## src/rtl/handshaked_reg_pipe_if.sv

```systemverilog
// Ready/valid channel: one data word, a valid flag and a ready flag.
// The master drives data and vld. The slave drives rd.
interface handshaked_reg_pipe_if #(
  parameter int DATA_WIDTH = 8
);
  logic [DATA_WIDTH-1:0] data;
  logic                  vld;
  logic                  rd;

  modport master (output data, output vld, input rd);
  modport slave  (input data, input vld, output rd);
endinterface

```

## src/rtl/handshaked_reg_pipe.sv

```systemverilog
// DEPTH chained skid stages on a ready/valid channel. Latency is DEPTH edges and the pipe sustains one word per cycle.
// Each stage's rd, vld and data are registered. A downstream stall fills the pipe (2*DEPTH words) before dataIn_rd drops.
module handshaked_reg_pipe #(
  parameter int DATA_WIDTH = 8,
  parameter int DEPTH      = 2,
  parameter int OCC_WIDTH  = (DEPTH == 0) ? 1 : $clog2(2 * DEPTH + 1)
) (
  input  logic                     clk,
  input  logic                     rst_n,
  handshaked_reg_pipe_if.slave     dataIn,
  handshaked_reg_pipe_if.master    dataOut,
  output logic [OCC_WIDTH-1:0]     occupancy
);

  typedef enum logic [1:0] {
    EMPTY = 2'd0,
    ONE   = 2'd1,
    FULL  = 2'd2
  } stageState_t;

  if (DEPTH == 0) begin : gWire
    assign dataOut.data = dataIn.data;
    assign dataOut.vld  = dataIn.vld;
    assign dataIn.rd    = dataOut.rd;
    assign occupancy    = '0;
  end else begin : gPipe
    // Index k is the input side of stage k. Index DEPTH is the pipe output.
    logic [DEPTH:0][DATA_WIDTH-1:0] chainData;
    logic [DEPTH:0]                 chainVld;
    logic [DEPTH:0]                 chainRd;
    logic                           topIn;
    logic                           topOut;
    logic [OCC_WIDTH-1:0]           occ;

    assign chainData[0]   = dataIn.data;
    assign chainVld[0]    = dataIn.vld;
    assign chainRd[DEPTH] = dataOut.rd;

    assign dataOut.data = chainData[DEPTH];
    assign dataOut.vld  = chainVld[DEPTH];
    // Upstream sees "not ready" for as long as reset is held.
    assign dataIn.rd    = rst_n & chainRd[0];

    for (genvar k = 0; k < DEPTH; k++) begin : gStage
      stageState_t           state;
      logic [DATA_WIDTH-1:0] mainData;
      logic [DATA_WIDTH-1:0] skidData;
      logic                  inXfer;
      logic                  outXfer;

      assign inXfer  = chainVld[k] & chainRd[k];
      assign outXfer = chainVld[k+1] & chainRd[k+1];

      always_ff @(posedge clk or negedge rst_n) begin
        if (!rst_n) begin
          state    <= EMPTY;
          mainData <= '0;
          skidData <= '0;
        end else begin
          case (state)
            EMPTY: begin
              if (inXfer) begin
                mainData <= chainData[k];
                state    <= ONE;
              end
            end
            ONE: begin
              if (inXfer && outXfer) begin
                mainData <= chainData[k];
              end else if (inXfer) begin
                skidData <= chainData[k];
                state    <= FULL;
              end else if (outXfer) begin
                state <= EMPTY;
              end
            end
            FULL: begin
              // A full stage cannot accept input, because its rd is low.
              if (outXfer) begin
                mainData <= skidData;
                state    <= ONE;
              end
            end
            default: state <= EMPTY;
          endcase
        end
      end

      assign chainData[k+1] = mainData;
      assign chainVld[k+1]  = (state != EMPTY);
      assign chainRd[k]     = (state != FULL);
    end

    assign topIn  = dataIn.vld & dataIn.rd;
    assign topOut = dataOut.vld & dataOut.rd;

    always_ff @(posedge clk or negedge rst_n) begin
      if (!rst_n) begin
        occ <= '0;
      end else if (topIn && !topOut) begin
        occ <= occ + OCC_WIDTH'(1);
      end else if (!topIn && topOut) begin
        occ <= occ - OCC_WIDTH'(1);
      end
    end

    assign occupancy = occ;
  end

endmodule

```

## src/flat_wrapper.sv

```systemverilog
// flat-port wrapper written by rule: the top's interface ports become plain ports
module handshaked_reg_pipe_flat 
#(
  parameter int DATA_WIDTH = 8,
  parameter int DEPTH      = 2,
  parameter int OCC_WIDTH  = (DEPTH == 0) ? 1 : $clog2(2 * DEPTH + 1)
)
  (clk, rst_n, occupancy, dataIn_data, dataIn_vld, dataIn_rd, dataOut_data, dataOut_vld, dataOut_rd);
  handshaked_reg_pipe_if #(.DATA_WIDTH(DATA_WIDTH)) dataIn_i ();
  handshaked_reg_pipe_if #(.DATA_WIDTH(DATA_WIDTH)) dataOut_i ();
  input  logic clk;
  input  logic rst_n;
  output logic [OCC_WIDTH-1:0] occupancy;
  input wire logic [$bits(dataIn_i.data)-1:0] dataIn_data;
  input wire logic [$bits(dataIn_i.vld)-1:0] dataIn_vld;
  output wire logic [$bits(dataIn_i.rd)-1:0] dataIn_rd;
  output wire logic [$bits(dataOut_i.data)-1:0] dataOut_data;
  output wire logic [$bits(dataOut_i.vld)-1:0] dataOut_vld;
  input wire logic [$bits(dataOut_i.rd)-1:0] dataOut_rd;
  assign dataIn_i.data = dataIn_data;
  assign dataIn_i.vld = dataIn_vld;
  assign dataIn_rd = dataIn_i.rd;
  assign dataOut_data = dataOut_i.data;
  assign dataOut_vld = dataOut_i.vld;
  assign dataOut_i.rd = dataOut_rd;
  handshaked_reg_pipe #(.DATA_WIDTH(DATA_WIDTH), .DEPTH(DEPTH), .OCC_WIDTH(OCC_WIDTH)) u_core (.clk(clk), .rst_n(rst_n), .dataIn(dataIn_i), .dataOut(dataOut_i), .occupancy(occupancy));
endmodule
```

## config.mk

```make
export PLATFORM = ihp-sg13g2
export DESIGN_NAME = handshaked_reg_pipe_flat
export DESIGN_NICKNAME = d
export VERILOG_FILES = /design/src/rtl/handshaked_reg_pipe_if.sv /design/src/rtl/handshaked_reg_pipe.sv /design/src/flat_wrapper.sv
export SDC_FILE = /design/constraint.sdc
export NUM_CORES = 1
export LEC_CHECK = 0
export ABC_CLOCK_PERIOD_IN_PS = 950
export BUFFER_PORTS_ARGS = -buffer_cell sg13g2_buf_2
export CAP_MARGIN = 20
export CORE_MARGIN = 20
export CORE_UTILIZATION = 30
export DETAILED_ROUTE_END_ITERATION = 10
export PLACE_DENSITY = 0.54
export SLEW_MARGIN = 5
export SYNTH_ARGS = -nofsm -noshare
export SYNTH_HDL_FRONTEND = slang
export SYNTH_SLANG_ARGS = --single-unit
```

## constraint.sdc

```tcl
create_clock -name clk -period 0.95 [get_ports clk]
set_input_delay 0.19 -clock clk [delete_from_list [all_inputs] [get_ports clk]]
set_output_delay 0.19 -clock clk [all_outputs]
set_load 0.02 [all_outputs]
```

==> results of run 1 <==
-- routing by layer --
| metal | up-vias | global-route usage | wire length (um) |
|---|---|---|---|
| Metal5 | - | 0 | 0 |
| Metal4 | 0 | 0 | 53 |
| Metal3 | 12 | 0.0576 | 2370 |
| Metal2 | 541 | 0.0912 | 2720 |
| Metal1 | 631 | - | - |
-- power by group through the flow --
| stage | sequential (mW) | clock (mW) | combinational [mW] |
|---|---|---|---|
| after floorplan | 3.59 | 0 | 1.09 |
| after global placement | 3.52 | 0 | 1.63 |
| after detailed placement | 3.55 | 0 | 1.66 |
| after CTS | 3.53 | 0.744 | 1.69 |
| after global routing | 3.58 | 0.809 | 1.83 |
| final | 3.52 | 0.720 | 1.70 |
-- state kept, by name, summed over array words and instances (netlist names) --
register and flops:
u_core.gPipe.gStage.skidData 16, u_core.dataOut.data 8, u_core.occupancy 3, u_core.gPipe.gStage.mainData 8, u_core.gPipe.gStage.state 4
-- critical path: stages (launching register included) --
cell,delay (ps)
sg13g2_dfrbpq_2,190
sg13g2_nand2b_2,120
sg13g2_buf_8,90
sg13g2_and2_1,80
sg13g2_buf_8,80
-- stage by stage --
stage | instance area, sq um | TNS (ps) | power [mW] | instances | hold WS [ps]
final | 3990 | -32.0 | 5.94 | 193 | 116
after global routing | 3990 | -1060 | 6.22 | 193 | 93.5
after detailed placement | 3750 | -78.2 | 5.21 | 177 | 308
after CTS | 3930 | -133 | 5.96 | 190 | 106
after global placement | 3750 | -19.5 | 5.16 | 177 | 271
after floorplan | 3320 | 0 | 4.68 | 136 | 243
-- layout make-up --
type,instances,share of cell area
Clock buffer,9,0.0327
Clock inverter,1,0.00136
Inverter,1,0.00136
Multi-Input combinational cell,91,0.331
Sequential cell,39,0.480
Timing Repair Buffer,52,0.153
-- how the worst min path moves through the flow --
stage	startpoint	endpoint	slack, ps	cells past startpoint
2_1_floorplan	dataOut_rd	u_core.gPipe.gStage[1].state[1]	240	1
3_3_place_gp	u_core.occupancy[2]	u_core.occupancy[2]	270	1
3_5_place_dp	u_core.occupancy[2]	u_core.occupancy[2]	310	1
4_1_cts	dataOut_rd	u_core.gPipe.gStage[1].state[1]	110	2
5_1_grt	dataOut_rd	u_core.gPipe.gStage[1].state[1]	90	2
6_report	dataOut_rd	u_core.gPipe.gStage[1].state[1]	120	2
-- cells by family after synthesis --
family	Yosys count	synth area share
xor gates and xnor gates	4	0.0175
and+or+nand+nor	25	0.0737
muxes	48	0.262
AOI/OAI and AO/OA	14	0.0420
DFF	39	0.575
buffers and inverters	6	0.0295
-- cells in the final DEF, fill, tap and decap left out, types with 7 or more instances in the layout --
cell type        instances
sg13g2_buf_4            11
sg13g2_buf_8             8
sg13g2_buf_2            27
sg13g2_buf_1            14
sg13g2_nor2_1            7
sg13g2_mux2_1           48
sg13g2_dfrbpq_1         35
-- repair_timing --
action | CTS | global route
setup buffers | 3 | 4
setup endpoints to repair | 17 | 36
pin swaps | 0 | 5
resized for setup | 4 | 6
==> Implementation_results.wiki, run 1 <==
{| class="wikitable"
! Metric !! Value
|-
| Final worst path period need || 982 ps
|-
| Starting density of the core || 0.311
|-
| Die X-Extent || ~150 um
|-
| Average routed wire per standard cell || around 27 um
|-
| Worst voltage drop across the vdd grid || about 13000 uV
|-
| Cell area after technology mapping || 0.00332 sq mm
|-
| Syn nets || roughly 150
|-
| Clock buffer depth || 2
|-
| Capture point of the critical path || dataIn_rd
|-
| Kind of capture point of the worst setup path || output port
|-
| Most common cell in the netlist || sg13g2_mux2_1
|-
| Pins over their fanout limit || 0
|-
| Worst Path Max Fanout || 2
|-
| Antenna-violating nets left || 0
|-
| Clock network fraction of total power || 0.121
|-
| Total grt overflow || 0
|-
| Combined area of the multi-input logic cells || 0.00132 sq mm
|-
| Top cell types by occurrence after synthesis || 48 x sg13g2_mux2_1, 39 x sg13g2_dfrbpq_1, 7 x sg13g2_nor2_1, 5 x sg13g2_a21oi_1
|-
| Combined flip-flop and latch cell area || between 0.0015 and 0.002 sq mm
|-
| Int Pwr || 4.62 mW
|-
| Final-layout fill cell count || 661
|-
| Start point of the critical path || u_core.gPipe.gStage[0].state[0]
|-
| Unrepaired setup endpoints after global routing || true
|-
| Logic pwr share || 0.286
|-
| Final Core Density || 0.374
|-
| # Max-Cap Violations || 0
|-
| Seq pwr share || 0.593
|-
| Maximum number of pins on one net before global-route repair || 9
|-
| Wire length of the first global-routing pass || 8270 um
|-
| Setup skew after layout || 5.28 ps
|-
| Number of cell rows || 27
|-
| Number of sinks handled by clock tree synthesis || 39
|-
| Power spent charging and discharging nets || 1.31 mW
|-
| Die area || around 0.021 sq mm
|-
| Worst Reg-to-Reg Cells || 6
|-
| Main area contributors after synthesis || sg13g2_dfrbpq_1 58%, sg13g2_mux2_1 26%, sg13g2_xnor2_1 1.7%
|-
| CTS root buf || sg13g2_buf_4
|-
| Placeable core region || between 0.01 and 0.015 sq mm
|-
| Arrival time of the worst setup path || slightly below 800 ps
|-
| Port-buffer cells || 24
|-
| Global-route usage over all layers || 0.0362
|-
| Final clock period utilization by the worst path || 1.03
|-
| Die outline height || 145 um
|-
| Number of vias per cell after detailed routing || 6.13
|-
| Status || finished with violations
|-
| Worst flop-to-flop path startpoint || u_core.gPipe.gStage[0].state[0]
|-
| Register-to-register setup slack || approximately 10 ps
|-
| Diode insertion count for antenna repair || 0
|-
| # IOs || 25
|-
| Top_reg_cell synth || sg13g2_dfrbpq_1
|-
| Worst Tran Pin Value || around 210 ps
|-
| Peak clock frequency supported by timing || roughly 1000 MHz
|-
| Well-Tap Cells || 0
|-
| Path type of the worst setup path || reg -> out
|-
| Endpoint required time on the critical path || 760 ps
|-
| Mean instance size in the synthesized netlist || between 20 and 25 sq um
|-
| TritonRoute pass-1 iters || 3
|-
| Initial antenna violation count || 0
|-
| Worst slack at placement || -10.8 ps
|-
| Fraction of final layout cells with drive strength greater than 1 || 0.301
|-
| Top cell type by total area after synthesis || sg13g2_dfrbpq_1
|-
| Initial drt markers || 51
|-
| Area Overhead vs Synth || 20.2%
|-
| Failing checks || negative setup slack
|-
| Area fraction of the dominant cell type after synthesis || 0.575
|-
| DR vias || 1184
|-
| Number of buffers created by CTS || 9
|-
| Post-CTS Hold Fix Bufs || 0
|-
| Drt drc || 0
|-
| HPWL after DPL || 3860 um
|-
| Final weighted congestion in routability-driven placement || 0.505
|-
| #FFs+latches synth || 39
|-
| Clock H-tree levels || 3
|-
| Switching portion of total power || 0.221
|-
| Cell count after synthesis || 136
|-
| Reg2Reg Capture Point || u_core.dataOut.data[7]
|-
| Sequential cell area fraction in the yosys report || 0.575
|-
| Warnings, synthesis || 1
|-
| Power per standard cell area || between 1000 and 1500 mW/mm^2
|-
| Final number of setup-violating endpoints || 1
|-
| Clock tree from TritonCTS || built
|-
| Number of global-route vias before repair || 1325
|-
| Clock transition time at the flip-flop clock pins of the worst setup and hold paths || around 40 ps
|-
| Setup slack of the critical path after layout || -32.0 ps
|-
| Final nets || roughly 210
|-
| Number of distinct library cell variants in the gate-level netlist after synthesis || 22
|-
| Max-slew violation count || 0
|-
| Number of endpoints with negative hold slack in the final report || 0
|-
| Startpoint Class || register
|-
| Total Routed Length || 5140 um
|-
| Leakage power summed over all cells || 446 nW
|-
| Type of the worst min-delay path || in -> reg
|-
| Worst rel slew slack || 0.914
|-
| Latest clock arrival within the worst-skew pair || 230 ps
|}
(Power assumes the default switching activity.)
==> inputs of run 2 (changes only) <==
==> constraint.sdc (replaced) <==
create_clock -name clk -period 0.95 [get_ports clk]
set_input_delay 0.0475 -clock clk [delete_from_list [all_inputs] [get_ports clk]]
set_output_delay 0.0475 -clock clk [all_outputs]
set_load 0.02 [all_outputs]
==> Implementation_results.wiki, run 2 (synthesis results as in run 1) <==
{| class="wikitable"
! Metric !! Value
|-
| Maximum number of pins on one net before global-route repair || 9 (unchanged)
|-
| Placed instance area || 0.00371 sq mm (was 0.00375 sq mm)
|-
| Placeable core region || 0.0107 sq mm (unchanged)
|-
| Crit-path most repeated cell || sg13g2_buf_8 (unchanged)
|-
| HPWL after DPL || 3980 um (was 3860 um)
|-
| Path type of the worst setup path || reg -> reg (was reg -> out)
|-
| Peak clock frequency supported by timing || 1050 MHz (was 1020 MHz)
|-
| Most used cells in the layout excluding fill and tap cells || 48 x sg13g2_mux2_1, 35 x sg13g2_dfrbpq_1, 25 x sg13g2_buf_2, 17 x sg13g2_buf_1, 11 x sg13g2_buf_4 (was 48 x sg13g2_mux2_1, 35 x sg13g2_dfrbpq_1, 27 x sg13g2_buf_2, 14 x sg13g2_buf_1, 11 x sg13g2_buf_4)
|-
| Initial antenna violation count || 0 (unchanged)
|-
| Register ranked first by flip-flop count || u_core.gPipe.gStage.skidData (unchanged)
|-
| Finished Cell Area || 0.00401 sq mm (was 0.00399 sq mm)
|-
| Diode insertion count for antenna repair || 0 (unchanged)
|-
| Wire length of the first global-routing pass || 8450 um (was 8270 um)
|-
| Leakage power summed over all cells || 444 nW (was 446 nW)
|-
| Placed Cells incl. Taps || 176 (was 177)
|-
| Final-layout fill cell count || 661 (unchanged)
|-
| Post-Layout Cell Count || 196 (was 193)
|-
| Number of sinks handled by clock tree synthesis || 39 (unchanged)
|-
| Worst rel slew slack || 0.905 (was 0.914)
|-
| Worst Path Max Fanout || 8 (was 2)
|-
| Arrival time of the worst setup path || 1060 ps (was 790 ps)
|-
| Latest clock arrival within the worst-skew pair || 230 ps (about the same)
|-
| DR vias || 1195 (was 1184)
|-
| Final clock period utilization by the worst path || 1.00 (was 1.03)
|-
| Metal3 routed wirelength || 2400 um (was 2370 um)
|-
| # Max-Cap Violations || 0 (unchanged)
|-
| Worst hold margin || 20.0 ps (was 116 ps)
|-
| Port-buffer cells || 24 (unchanged)
|-
| Largest register FFs || 16 (unchanged)
|-
| Startpoint Class || register (unchanged)
|-
| Area Overhead vs Synth || 20.8% (was 20.2%)
|-
| Number of vias per cell after detailed routing || 6.10 (was 6.13)
|-
| Final nets || 209 (was 206)
|-
| Clock transition time at the flip-flop clock pins of the worst setup and hold paths || 40 ps (about the same)
|-
| CTS root buf || sg13g2_buf_4 (unchanged)
|-
| Setup slack of the critical path after layout || -3.36 ps (was -32.0 ps)
|-
| Number of endpoints with negative hold slack in the final report || 0 (unchanged)
|-
| Average routed wire per standard cell || 27.1 um (was 26.6 um)
|-
| Setup Total Neg Slack || -8.49 ps (was -32.0 ps)
|-
| Routed Metal2 length || 2820 um (was 2720 um)
|-
| Number of cell rows || 27 (unchanged)
|-
| Die outline height || 145 um (unchanged)
|-
| Well-Tap Cells || 0 (unchanged)
|-
| Number of buffers created by CTS || 9 (unchanged)
|-
| Clock H-tree levels || 3 (unchanged)
|-
| Pins over their fanout limit || 0 (unchanged)
|-
| Max incr delay on CP || 200 ps (was 190 ps)
|-
| Antenna-violating nets left || 0 (unchanged)
|-
| Cell chain of the critical path || nand2b_2 -> buf_8 -> a21oi_2 -> a21o_1 -> buf_8 -> mux2_1 (was nand2b_2 -> buf_8 -> and2_1 -> buf_8)
|-
| Initial drt markers || 73 (was 51)
|-
| Starting density of the core || 0.311 (unchanged)
|-
| Failing checks || negative setup slack (unchanged)
|-
| Fraction of final layout cells with drive strength greater than 1 || 0.291 (was 0.301)
|-
| Type of the worst min-delay path || in -> reg (unchanged)
|-
| TritonRoute pass-1 iters || 4 (was 3)
|-
| Die X-Extent || 145 um (unchanged)
|-
| Global-route usage over all layers || 0.0363 (was 0.0362)
|-
| Power per standard cell area || 1490 mW/mm^2 (about the same)
|-
| Max-slew violation count || 0 (unchanged)
|-
| Most common library cell in the layout ignoring fill and taps || sg13g2_mux2_1 (unchanged)
|-
| Final worst path period need || 953 ps (was 982 ps)
|-
| Final Core Density || 0.376 (was 0.374)
|-
| Number of global-route vias before repair || 1330 (was 1325)
|-
| Detailed-routed wire length on Metal4 || 87 um (was 53 um)
|-
| Drt drc || 0 (unchanged)
|-
| Total grt overflow || 0 (unchanged)
|-
| Final weighted congestion in routability-driven placement || 0.503 (was 0.505)
|-
| Status || finished with violations (unchanged)
|-
| Setup skew after layout || 4.04 ps (was 5.28 ps)
|-
| Endpoint required time on the critical path || 1060 ps (was 760 ps)
|-
| Kind of capture point of the worst setup path || register (was output port)
|-
| # IOs || 25 (unchanged)
|-
| Final number of setup-violating endpoints || 3 (was 1)
|-
| Clock buffer depth || 2 (unchanged)
|-
| Unrepaired setup endpoints after global routing || true (unchanged)
|-
| Total Routed Length || 5300 um (was 5140 um)
|-
| Worst voltage drop across the vdd grid || 11100 uV (was 12500 uV)
|-
| Worst Tran Pin Value || 239 ps (was 215 ps)
|-
| Die area || 0.0211 sq mm (unchanged)
|-
| Clock tree from TritonCTS || built (unchanged)
|-
| Slowest cell on the critical path || sg13g2_dfrbpq_2 (unchanged)
|}
-- run 2: cell types whose count changed in the layout (fill, tap and decap cells not counted), sizes merged --
cell         before  now
buf              61   63
dlygate4sd3       0    1
-- run 2: layout make-up --
type / count / area (sq um) / share of cell area
Multi-Input combinational cell: 91 / 1320 / 0.330
Inverter: 1 / 5.44 / 0.00136
Sequential cell: 39 / 1920 / 0.478
Clock inverter: 1 / 5.44 / 0.00136
Clock buffer: 9 / 131 / 0.0325
Timing Repair Buffer: 55 / 631 / 0.157
-- run 2: final timing paths --
path	slack (ps)	depth (start not counted)	start	to
min reg2reg	280	1	u_core.occupancy[2]	u_core.occupancy[2]
max reg2reg	-3	6	u_core.gPipe.gStage[0].state[0]	u_core.gPipe.gStage[0].mainData[2]
max	-3	6	u_core.gPipe.gStage[0].state[0]	u_core.gPipe.gStage[0].mainData[2]
max in group asynchronous	470	3	rst_n	u_core.gPipe.gStage[1].skidData[6]
min in group asynchronous	40	1	rst_n	u_core.gPipe.gStage[0].state[1]
min	20	2	dataIn_data[3]	u_core.gPipe.gStage[0].skidData[3]
-- run 2: critical path: cells and delay by family (launching register included) --
kind | cells | cell delay [ps]
AO/OA/AOI/OAI | 2 | 140
buffers and inverters | 2 | 190
flip-flops | 1 | 200
multiplexers | 1 | 150
AND/OR/NAND/NOR | 1 | 140
-- run 2: through the flow --
stage / worst slack [ps] / power (mW)
detailed placement: -17.9 / 5.23
floorplan: 25.3 / 4.68
finish: -3.36 / 5.96
global route: -71.3 / 6.27
global placement: 3.79 / 5.16
CTS: 1.94 / 5.98
-- run 2: layer usage --
layer / GRT usage / vias to the layer above / part of all wire
Metal3: 0.0551 / 10 / 0.45
Metal4: 0 / 0 / 0.016
Metal2: 0.0949 / 549 / 0.53
Metal1: - / 636 / -
Metal5: 0 / - / 0
-- run 2: timing repair --
action | in CTS | in global routing
hold buffers | 1 | 0
hold endpoints to repair | 1 | 0
setup buffers | 3 | 6
gates resized for setup | 5 | 8
setup endpoints to repair | 17 | 27
pin swaps | 0 | 6
-- run 2: power breakdown --
group | internal (mW) | switching, mW
clock | 0.350 | 0.357
combinational | 1.06 | 0.669
sequential | 3.23 | 0.300
total | 4.64 | 1.33
==> inputs of run 3 (changes only) <==
--- a/config.mk
+++ b/config.mk
@@ -12,6 +12,7 @@
 export CORE_UTILIZATION = 30
 export DETAILED_ROUTE_END_ITERATION = 10
 export PLACE_DENSITY = 0.54
+export SETUP_SLACK_MARGIN = 0.02
 export SLEW_MARGIN = 5
 export SYNTH_ARGS = -nofsm -noshare
 export SYNTH_HDL_FRONTEND = slang
==> Implementation_results.wiki, run 3 (synthesis results as in run 1) <==
{| class="wikitable"
! Metric !! Value
|-
| Pins over their fanout limit || 0 (unchanged)
|-
| Number of vias per cell after detailed routing || 6.12 (was 6.10)
|-
| Largest register FFs || 16 (unchanged)
|-
| Number of cell rows || 27 (unchanged)
|-
| Initial antenna violation count || 0 (unchanged)
|-
| Worst Reg-to-Reg Cells || 6 (unchanged)
|-
| Latest clock arrival within the worst-skew pair || 230 ps (about the same)
|-
| Total Routed Length || 5330 um (was 5300 um)
|-
| Drt drc || 0 (unchanged)
|-
| HPWL after DPL || 3980 um (unchanged)
|-
| Placed Cells incl. Taps || 176 (unchanged)
|-
| Unrepaired setup endpoints after global routing || true (unchanged)
|-
| Startpoint Class || register (unchanged)
|-
| Worst rel slew slack || 0.905 (about the same)
|-
| Register ranked first by flip-flop count || u_core.gPipe.gStage.skidData (unchanged)
|-
| Number of sinks handled by clock tree synthesis || 39 (unchanged)
|-
| Port-buffer cells || 24 (unchanged)
|-
| Well-Tap Cells || 0 (unchanged)
|-
| Min-Delay Path Depth || 2 (unchanged)
|-
| Endpoint required time on the critical path || 1060 ps (about the same)
|-
| Worst voltage drop across the vdd grid || 11000 uV (was 11100 uV)
|-
| CTS root buf || sg13g2_buf_4 (unchanged)
|-
| Most common library cell in the layout ignoring fill and taps || sg13g2_mux2_1 (unchanged)
|-
| Failing checks || negative setup slack (unchanged)
|-
| Wire length of the first global-routing pass || 8600 um (was 8450 um)
|-
| Die X-Extent || 145 um (unchanged)
|-
| Path type of the worst setup path || reg -> reg (unchanged)
|-
| Clock tree from TritonCTS || built (unchanged)
|-
| Max-slew violation count || 0 (unchanged)
|-
| Worst hold margin || 19.3 ps (was 20.0 ps)
|-
| Final nets || 210 (was 209)
|-
| Endpoint, Worst Hold || u_core.gPipe.gStage[0].skidData[3] (unchanged)
|-
| Most used cells in the layout excluding fill and tap cells || 48 x sg13g2_mux2_1, 35 x sg13g2_dfrbpq_1, 26 x sg13g2_buf_2, 16 x sg13g2_buf_1 (was 48 x sg13g2_mux2_1, 35 x sg13g2_dfrbpq_1, 25 x sg13g2_buf_2, 17 x sg13g2_buf_1, 11 x sg13g2_buf_4)
|-
| Post-Layout Cell Count || 197 (was 196)
|-
| Global-route usage over all layers || 0.0370 (was 0.0363)
|-
| Clock buffer depth || 2 (unchanged)
|-
| DR vias || 1205 (was 1195)
|-
| Reg2Reg Capture Point || u_core.gPipe.gStage[0].mainData[2] (unchanged)
|-
| Final number of setup-violating endpoints || 4 (was 3)
|-
| Fraction of final layout cells with drive strength greater than 1 || 0.315 (was 0.291)
|-
| Antenna-violating nets left || 0 (unchanged)
|-
| Start point of the critical path || u_core.gPipe.gStage[0].state[0] (unchanged)
|-
| # Max-Cap Violations || 0 (unchanged)
|-
| Worst Path Max Fanout || 8 (unchanged)
|-
| Clock transition time at the flip-flop clock pins of the worst setup and hold paths || 40 ps (about the same)
|-
| Finished Cell Area || 0.00405 sq mm (was 0.00401 sq mm)
|-
| Diode insertion count for antenna repair || 0 (unchanged)
|-
| Kind of capture point of the worst setup path || register (unchanged)
|-
| Number of global-route vias before repair || 1352 (was 1330)
|-
| Arrival time of the worst setup path || 1060 ps (about the same)
|-
| Peak clock frequency supported by timing || 1050 MHz (about the same)
|-
| Area Overhead vs Synth || 22.0% (was 20.8%)
|-
| TritonRoute pass-1 iters || 4 (unchanged)
|-
| Setup skew after layout || 4.76 ps (was 4.04 ps)
|-
| Final worst path period need || 955 ps (was 953 ps)
|-
| Die area || 0.0211 sq mm (unchanged)
|-
| Average routed wire per standard cell || 27.0 um (was 27.1 um)
|-
| Power per standard cell area || 1480 mW/mm^2 (was 1490 mW/mm^2)
|-
| Number of endpoints with negative hold slack in the final report || 0 (unchanged)
|-
| Initial drt markers || 73 (unchanged)
|-
| Starting density of the core || 0.311 (unchanged)
|-
| Status || finished with violations (unchanged)
|-
| Worst flop-to-flop path startpoint || u_core.gPipe.gStage[0].state[0] (unchanged)
|-
| Die outline height || 145 um (unchanged)
|-
| Leakage power summed over all cells || 443 nW (was 444 nW)
|-
| Maximum number of pins on one net before global-route repair || 9 (unchanged)
|-
| Final clock period utilization by the worst path || 1.01 (was 1.00)
|-
| Register-to-register setup slack || -5 ps (was -3 ps)
|-
| Setup slack of the critical path after layout || -5.49 ps (was -3.36 ps)
|-
| Worst Tran Pin Value || 239 ps (about the same)
|-
| Final weighted congestion in routability-driven placement || 0.503 (unchanged)
|-
| Clock H-tree levels || 3 (unchanged)
|-
| Total grt overflow || 0 (unchanged)
|-
| Type of the worst min-delay path || in -> reg (unchanged)
|-
| Number of buffers created by CTS || 9 (unchanged)
|-
| Beginning of the worst hold path || dataIn_data[3] (unchanged)
|-
| Placed instance area || 0.00371 sq mm (unchanged)
|-
| # IOs || 25 (unchanged)
|-
| Placeable core region || 0.0107 sq mm (unchanged)
|}
## run 3: worst max path at each step
stage                                              end  slack (ps)  cells after the start
global placement    u_core.gPipe.gStage[0].skidData[6]           4                      5
finish              u_core.gPipe.gStage[0].mainData[2]          -5                      6
detailed placement              u_core.dataOut.data[6]         -20                      5
CTS                             u_core.dataOut.data[6]          20                      5
global route                                 dataIn_rd         -60                      5
floorplan                       u_core.dataOut.data[0]          30                      6
## run 3: critical path: stages, from the launching register on
cell and delay [ps]:
sg13g2_dfrbpq_2 200, sg13g2_nand2b_2 150, sg13g2_buf_8 100, sg13g2_a21oi_2 50, sg13g2_a21o_1 90, sg13g2_buf_8 90
sg13g2_mux2_1 150
## run 3: metal layers
metal | vias to the layer above | GRT usage | wire length (um)
Metal1 | 639 | - | -
Metal3 | 11 | 0.0553 | 2390
Metal4 | 0 | 0 | 44
Metal2 | 555 | 0.0977 | 2900
Metal5 | - | 0 | 0
## run 3: what timing repair did
| item | CTS | global route |
|---|---|---|
| gates resized for setup | 10 | 9 |
| hold buffers | 1 | 0 |
| pin swaps | 4 | 10 |
| endpoints found under the setup margin | 18 | 36 |
| setup buffers | 8 | 2 |
| hold endpoints to repair | 1 | 0 |
## run 3: cell type report
class                      count  area [sq um]
fill                         657          6630
inverter                       1          5.44
clock buffer                   9           131
timing repair buffer          56           657
multi-input combinational     91          1340
clock inverter                 1          5.44
sequential                    39          1920
## run 3: where the power goes
| group | internal [mW] | switching (mW) |
|---|---|---|
| clock | 0.350 | 0.360 |
| combinational | 1.08 | 0.675 |
| sequential | 3.23 | 0.305 |
| total | 4.66 | 1.34 |
## run 3: stage by stage
step / TNS [ps] / worst slack, ps / power [mW] / util
after detailed placement: -79.7 / -17.9 / 5.23 / 0.347
after floorplan: 0 / 25.3 / 4.68 / -
after global routing: -1100 / -62.1 / 6.31 / 0.379
after CTS: 0 / 16.3 / 6.02 / 0.372
after global placement: 0 / 3.79 / 5.16 / 0.347
final: -16.6 / -5.49 / 6.00 / 0.379
